$ cat src/rtl/lcd_reader.sv
`default_nettype none
// ============================================================================
// Module  : lcd_reader
// Brief   : HD44780 8-bit read sequencer: status reads, DDRAM reads, busy polls
// Revision: 1.0
// ============================================================================
module lcd_reader #(
   parameter int HOLD_TIME = 500,
   parameter int MAX_POLLS = 16
) (
   input  logic       clk,
   input  logic       rst,
   input  logic       start,
   input  logic [1:0] op,
   input  logic [6:0] addr,
   input  logic [7:0] lcd_db_in,
   output logic [7:0] lcd_db_out,
   output logic       lcd_db_oe,
   output logic       lcd_rs,
   output logic       lcd_rw,
   output logic       lcd_en,
   output logic [7:0] rd_data,
   output logic       busy_flag,
   output logic [6:0] addr_counter,
   output logic       timeout_err,
   output logic       busy,
   output logic       done_tick
);
   localparam logic [15:0] c_H      = 16'(HOLD_TIME);
   localparam logic [15:0] c_SAMPLE = 16'(2 * HOLD_TIME - 1);
   localparam logic [15:0] c_LAST   = 16'(3 * HOLD_TIME - 1);
   localparam int          c_PW     = $clog2(MAX_POLLS + 1);
   localparam logic [c_PW-1:0] c_MAXP = c_PW'(MAX_POLLS);

   typedef enum logic [2:0] {
      S_IDLE    = 3'd0,
      S_ADDR_WR = 3'd1,
      S_POLL    = 3'd2,
      S_STAT_RD = 3'd3,
      S_DATA_RD = 3'd4,
      S_DONE    = 3'd5
   } state_t;

   state_t          r_state, w_state_nxt;
   logic [15:0]     r_cnt;
   logic [c_PW-1:0] r_polls;
   logic            r_busy_smp;
   logic [c_PW-1:0] w_polls_inc;
   logic            w_in_phase, w_phase_end, w_sample, w_load, w_timeout;

   assign w_in_phase  = (r_state == S_ADDR_WR) || (r_state == S_POLL) ||
                        (r_state == S_STAT_RD) || (r_state == S_DATA_RD);
   assign w_phase_end = w_in_phase && (r_cnt == c_LAST);
   assign w_sample    = w_in_phase && (r_cnt == c_SAMPLE);

   assign lcd_en    = w_in_phase && (r_cnt >= c_H) && (r_cnt <= c_SAMPLE);
   assign busy      = (r_state != S_IDLE);
   assign done_tick = (r_state == S_DONE);

   // w_load marks the edge that opens a new bus phase and loads its pin values
   always_comb begin
      w_state_nxt = r_state;
      w_load      = 1'b0;
      w_timeout   = 1'b0;
      w_polls_inc = r_polls + c_PW'(1);
      case (r_state)
         S_IDLE: begin
            if (start) begin
               w_load = 1'b1;
               case (op)
                  2'b01:   w_state_nxt = S_DATA_RD;
                  2'b10:   w_state_nxt = S_ADDR_WR;
                  default: w_state_nxt = S_STAT_RD;
               endcase
            end
         end
         S_ADDR_WR: begin
            if (w_phase_end) begin
               w_state_nxt = S_POLL;
               w_load      = 1'b1;
            end
         end
         S_POLL: begin
            if (w_phase_end) begin
               if (!r_busy_smp) begin
                  w_state_nxt = S_DATA_RD;
                  w_load      = 1'b1;
               end else if (w_polls_inc == c_MAXP) begin
                  w_state_nxt = S_DONE;
                  w_timeout   = 1'b1;
               end else begin
                  w_state_nxt = S_POLL;
                  w_load      = 1'b1;
               end
            end
         end
         S_STAT_RD, S_DATA_RD: begin
            if (w_phase_end) w_state_nxt = S_DONE;
         end
         S_DONE:  w_state_nxt = S_IDLE;
         default: w_state_nxt = S_IDLE;
      endcase
   end

   always_ff @(posedge clk) begin
      if (rst) begin
         r_state      <= S_IDLE;
         r_cnt        <= 16'd0;
         r_polls      <= '0;
         r_busy_smp   <= 1'b0;
         lcd_db_out   <= 8'd0;
         lcd_db_oe    <= 1'b0;
         lcd_rs       <= 1'b0;
         lcd_rw       <= 1'b0;
         rd_data      <= 8'd0;
         busy_flag    <= 1'b0;
         addr_counter <= 7'd0;
         timeout_err  <= 1'b0;
      end else begin
         r_state <= w_state_nxt;
         r_cnt   <= (w_in_phase && !w_phase_end) ? r_cnt + 16'd1 : 16'd0;

         if (w_sample) begin
            r_busy_smp <= lcd_db_in[7];
            case (r_state)
               S_STAT_RD: begin
                  rd_data      <= lcd_db_in;
                  busy_flag    <= lcd_db_in[7];
                  addr_counter <= lcd_db_in[6:0];
               end
               S_POLL: begin
                  busy_flag    <= lcd_db_in[7];
                  addr_counter <= lcd_db_in[6:0];
               end
               S_DATA_RD: rd_data <= lcd_db_in;
               default: ;
            endcase
         end

         if (r_state == S_IDLE && start) timeout_err <= 1'b0;
         if (w_timeout) begin
            timeout_err <= 1'b1;
            rd_data     <= 8'd0;
         end

         if (r_state == S_ADDR_WR)
            r_polls <= '0;
         else if (r_state == S_POLL && w_phase_end)
            r_polls <= w_polls_inc;

         // rw drops in the same edge that oe rises, so the two never overlap
         if (w_load) begin
            case (w_state_nxt)
               S_ADDR_WR: begin
                  lcd_rs     <= 1'b0;
                  lcd_rw     <= 1'b0;
                  lcd_db_oe  <= 1'b1;
                  lcd_db_out <= {1'b1, addr};
               end
               S_DATA_RD: begin
                  lcd_rs     <= 1'b1;
                  lcd_rw     <= 1'b1;
                  lcd_db_oe  <= 1'b0;
                  lcd_db_out <= 8'd0;
               end
               default: begin
                  lcd_rs     <= 1'b0;
                  lcd_rw     <= 1'b1;
                  lcd_db_oe  <= 1'b0;
                  lcd_db_out <= 8'd0;
               end
            endcase
         end
      end
   end
endmodule
`default_nettype wire

$ cat config.mk
export PLATFORM = asap7
export DESIGN_NAME = lcd_reader
export DESIGN_NICKNAME = d
export VERILOG_FILES = /design/src/rtl/lcd_reader.sv
export SDC_FILE = /design/constraint.sdc
export NUM_CORES = 1
export LEC_CHECK = 0
export ABC_AREA = 1
export BUFFER_PORTS_ARGS = -buffer_cell BUFx2_ASAP7_75t_R
export CAP_MARGIN = 20
export CORE_MARGIN = 2
export CORE_UTILIZATION = 55
export CORNER = TC
export CTS_CLUSTER_DIAMETER = 15
export CTS_CLUSTER_SIZE = 16
export DETAILED_ROUTE_END_ITERATION = 10
export PLACE_DENSITY = 0.89
export SLEW_MARGIN = 20
export SYNTH_ARGS = -nofsm -noshare
export SYNTH_HDL_FRONTEND = slang
export SYNTH_SLANG_ARGS = --single-unit
$ cat constraint.sdc
# times in ps, capacitances in fF
create_clock -name clk -period 664 [get_ports clk]
set_input_delay 132.8 -clock clk [delete_from_list [all_inputs] [get_ports clk]]
set_output_delay 132.8 -clock clk [all_outputs]
set_load 3 [all_outputs]
# After elaboration in Yosys (flattened, before gate mapping)
# Cells that the tools add are included.
# W data, S select, Z words.
# word_totals
reg_bits	53
inputBits	20
output_inout_bits	31
wordCells	74
# op_classes
addsub	2
n_lt_le_gt_ge	2
n_eq_ne	12
muxes	24
bitwise_logic	1
reduce_logical	21
# ops
op	count
$mux W3	6
$add A16 B1 Y16 const B	1
$eq A16 B10 Y1 const B	1
$eq A16 B11 Y1 const B	1
$ge A16 B9 Y1 const B	1
$le A16 B10 Y1 const B	1
$mux W1	14
$pmux W3 S4	1
$reduce_or A2 Y1	5
$eq A3 B3 Y1 const B	3
$mux W8	1
$logic_and A1 B1 Y1	7
$eq A3 B1 Y1 const B	2
$eq A3 B2 Y1 const B	2
$pmux W3 S2	1
$add A5 B1 Y5 const B	1
$eq A5 B5 Y1 const B	1
$reduce_and A2 Y1	2
$logic_not A3 Y1	1
$logic_or A1 B1 Y1	3
$pmux W1 S3	1
$reduce_bool A3 Y1	1
$eq A2 B1 Y1 const B	1
$eq A2 B2 Y1 const B	1
3 further kinds	3

# Logic depth before layout (Yosys ltp)
# logic_depth
depth_word	9
depth_mapped	11
ltp_nobuf	10

# Least setup slack after synthesis
# OpenSTA, ideal clock, no wires.
# synth_timing
kind	register to output
from	register r_state[1]
to	output port lcd_en
arrival_ps	185.5
t_required_ps	531.2
slack_ps	345.7
stages_incl_launch_ff	6
path_buffers	1
path_cell_list	DFFHQNx1 > BUFx4f > NAND2x1 > XOR2x2 > INVx1 > AND4x1
# synth_via
elab_chain_cells	6
elab_cells_between_ends	9
classes_between	eq/ne (4); reduce/logical (5)
# synth_rtl
element	line	rtl
start: declaration	44	state_t r_state, w_state_nxt;
start signal: assignment	120	r_state <= w_state_nxt;
$eq A3 B1 Y1 / $eq A3 B2 Y1 (equally long branches)	51	assign w_in_phase = (r_state == S_ADDR_WR) || (r_state == S_POLL) ||
$logic_or A1 B1 Y1 (2 in series)	51	
$logic_or A1 B1 Y1 (*)	52	(r_state == S_STAT_RD) || (r_state == S_DATA_RD);
$logic_and A1 B1 Y1 (*) (2 in series)	56	assign lcd_en = w_in_phase && (r_cnt >= c_H) && (r_cnt <= c_SAMPLE);
end: declaration	21	output logic lcd_en,
# Mark *: on every way between the ends. The rest lies on a longest branch, timed or not.

# Final worst setup path
# Ends and elaborated chain as after synthesis.

==> flow_summary.ini <==
[critical_path]
start_kind = register
crit_required_ps = 531
end_kind = output pin
timing_worst_setup_path_type = register to output pin
path_cells = NAND2x1, XOR2x2, INVx1, AND4x1, BUFx2
cpPeakStageDelay_ps = 86
cp_max_fo = 7
crit_arrival_ps = 298
cp_slowest_cell = DFFHQNx1

[synth]
synth_comb_area_leader = simple AND/OR/NAND/NOR gates
synth.yosys.warnings = 1
synth_compound_area_frac = 0.172
async_flop_share = 0
ys_seq_elements = 52
syn_nets = 370
ys_seq_area_frac = 0.342
avgSynthCellArea_um2 = 0.127
synth_ff_type = DFFHQNx1
synth_area_leader_cell = DFFHQNx1
syn_inst = 350
yosys.cell_count.top_type = INVx1
synth_top_area_frac = 0.342
synth_area_leaders = DFFHQNx1 34%, AOI21x1 8.1%, NAND2x1 8.1%
synth.cells.most_frequent = 55 x INVx1, 52 x DFFHQNx1, 41 x NAND2x1
synthAdderAreaFrac = 0
synth.distinct_cells = 32
yosys.area_share.simple = 0.382
synth-xor-area-share = 0.0108
netlist_area_um2 = 44.4

[clock_tree]
cts_sinks = 52
cts-buffers-inserted = 5
cts_tree = done
cts_setup_buffers = 0
htree_num_levels = 2
clk_pin_slew_ps = 54
cts-root-buf = BUFx2
holdBufCountCts = 0
clockBufferDepth = 2
clock_latency_ps = 63
post_cts_resize_count = 0

[route]
vias = 2845
drc = 0
wl_m4_um = 58
routed_wl_um = 744
wl_m3_um = 360
ant_nets = 0
drt-m2-wl_um = 307
drt_iter0_drc = 83
drtPass1Iterations = 4
routedWlPerCell_um = 1.62
via_per_inst = 6.21

[run_status]
status = completed

[timing]
period_minus_slack_ps = 430
setup_tns_ps = 0
fmax_mhz = 2320
setup_viol = 0
slew_headroom = 0.542
final_max_slew_viol_count = 0
hold_violations = 0
finalCritPeriodShare = 0.648
grt_setup_unrepaired = false
tightest_slew_ps = 147
skew_ps = 9.83

[pwr]
irDropWorstVdd_mv = 1.26
power_density_nw_per_um2 = 4020
p_leak_nw = 42.9

[floorplanning]
die_x_um = 13.0
fp-row-count = 32
core_um2 = 77.0
die_h_um = 13.0
ios = 51
initial_utilization = 0.577
fp.dieArea_um2 = 169

[grt]
grtUsageTotal = 0.0561
grt_max_degree = 17
grt_pass1_wl_mm = 1.25
grt-ovfl-total = 0
grt_pass1_vias = 2739

[finish]
regArea_um2 = 15.2
multiInputGateArea_um2 = 25.0
nets = 413
areaGrowthSynthToFinish_pct = 11.8
fillers = 397
drive_gt1_frac = 0.282
antenna_cells = 0
final_area_um2 = 49.6
final_core_util = 0.645

[placed_design]
dp_hpwl_um = 617
placed_area_um2 = 48.5
gp_congestion = 0.533
numPortBuffers = 50

[flow_run]
maxCapViolCount = 0

[min_path]
hold_path_class = register to register
-- cell families (layout without fill, tap and decap cells) --
group                     Yosys count  after routing
xor gates and xnor gates            3              3
DFF                                52             52
buffers and inverters              75            119
AOI/OAI and AO/OA                  68             68
and+or+nand+nor                   152            152
-- layer usage --
layer / part of all wire / GRT usage / vias to the layer above
M1: - / - / 1193
M2: 0.41 / 0.132 / 1501
M3: 0.48 / 0.110 / 121
M4: 0.078 / 0.0178 / 30
M5: 0.023 / 0.0122 / 0
M6: 0 / 0 / 0
M7: 0 / 0 / -
-- critical path: cells and delay by family (launching register included) --
kind	cells	cell delay, ps
buffers and inverters	2	45
AND/OR/NAND/NOR	2	71
flip-flops	1	86
XOR/XNOR	1	33
-- layout make-up --
class,count,area share
inverter,61,0.0567
clock inverter,1,0.00147
clock buffer,7,0.0203
tap,64,0.0376
sequential,52,0.306
multi-input combinational,223,0.505
timing repair buffer,50,0.0735
-- stage by stage --
| stage | setup slack, ps | hold slack, ps | total power, mW | std cells |
|---|---|---|---|---|
| 3_5_place_dp | 209 | 53.6 | 0.144 | 450 |
| 2_1_floorplan | 346 | 51.4 | 0.137 | 350 |
| 6_report | 234 | 52.0 | 0.200 | 458 |
| 4_1_cts | 234 | 52.4 | 0.200 | 458 |
| 5_1_grt | 221 | 53.9 | 0.205 | 458 |
| 3_3_place_gp | 218 | 53.1 | 0.143 | 450 |
-- path summary, 6_finish.rpt --
kind,depth (start not counted),start,endpoint,slack [ps]
min reg2reg,1,addr_counter[3],addr_counter[3],52
max,5,r_state[1],lcd_en,234
max reg2reg,7,r_state[1],r_cnt[8],316
min,1,addr_counter[3],addr_counter[3],52
-- registers in the layout, indices dropped and copies added (netlist names) --
signal,count
addr_counter,7
rd_data,8
r_state,3
lcd_db_out,8
r_polls,5
r_busy_smp,1
lcd_rs,1
lcd_rw,1
busy_flag,1
timeout_err,1
r_cnt,16
-- layout by cell type (no fill, tap or decap) --
master	Yosys	layout
INVx1	55	55
BUFx2	5	55
DFFHQNx1	52	52
NAND2x1	41	41
AOI21x1	31	31
AND3x1	23	23
NAND3x1	20	20
NOR2x1	18	18
OAI21x1	18	18
NOR2x2	13	13
AO21x1	12	12
NAND2x2	12	12
AND2x2	8	8
OR3x1	5	5
OA21x2	5	5
INVx2	3	3
INVx3	2	3
XOR2x2	2	2
AND4x1	2	2
AND2x4	2	2
AOI211x1	2	2
AND3x2	2	2
AND5x1	2	2
OR4x1	1	1
INVx4	1	1
NOR3x2	1	1
XNOR2x2	1	1
NAND3x2	1	1
NOR3x1	1	1
BUFx24	0	1
BUFx10	0	1
-- where the power goes --
group / total, mW / switching, mW / internal, mW / leakage (nW)
Sequential: 0.0992 / 0.00245 / 0.0967 / 11.4
Clock: 0.0604 / 0.0307 / 0.0296 / 1.44
Combinational: 0.0400 / 0.0269 / 0.0131 / 30.0
Total: 0.200 / 0.0601 / 0.139 / 42.9
Power figures use the tool's default switching activity.
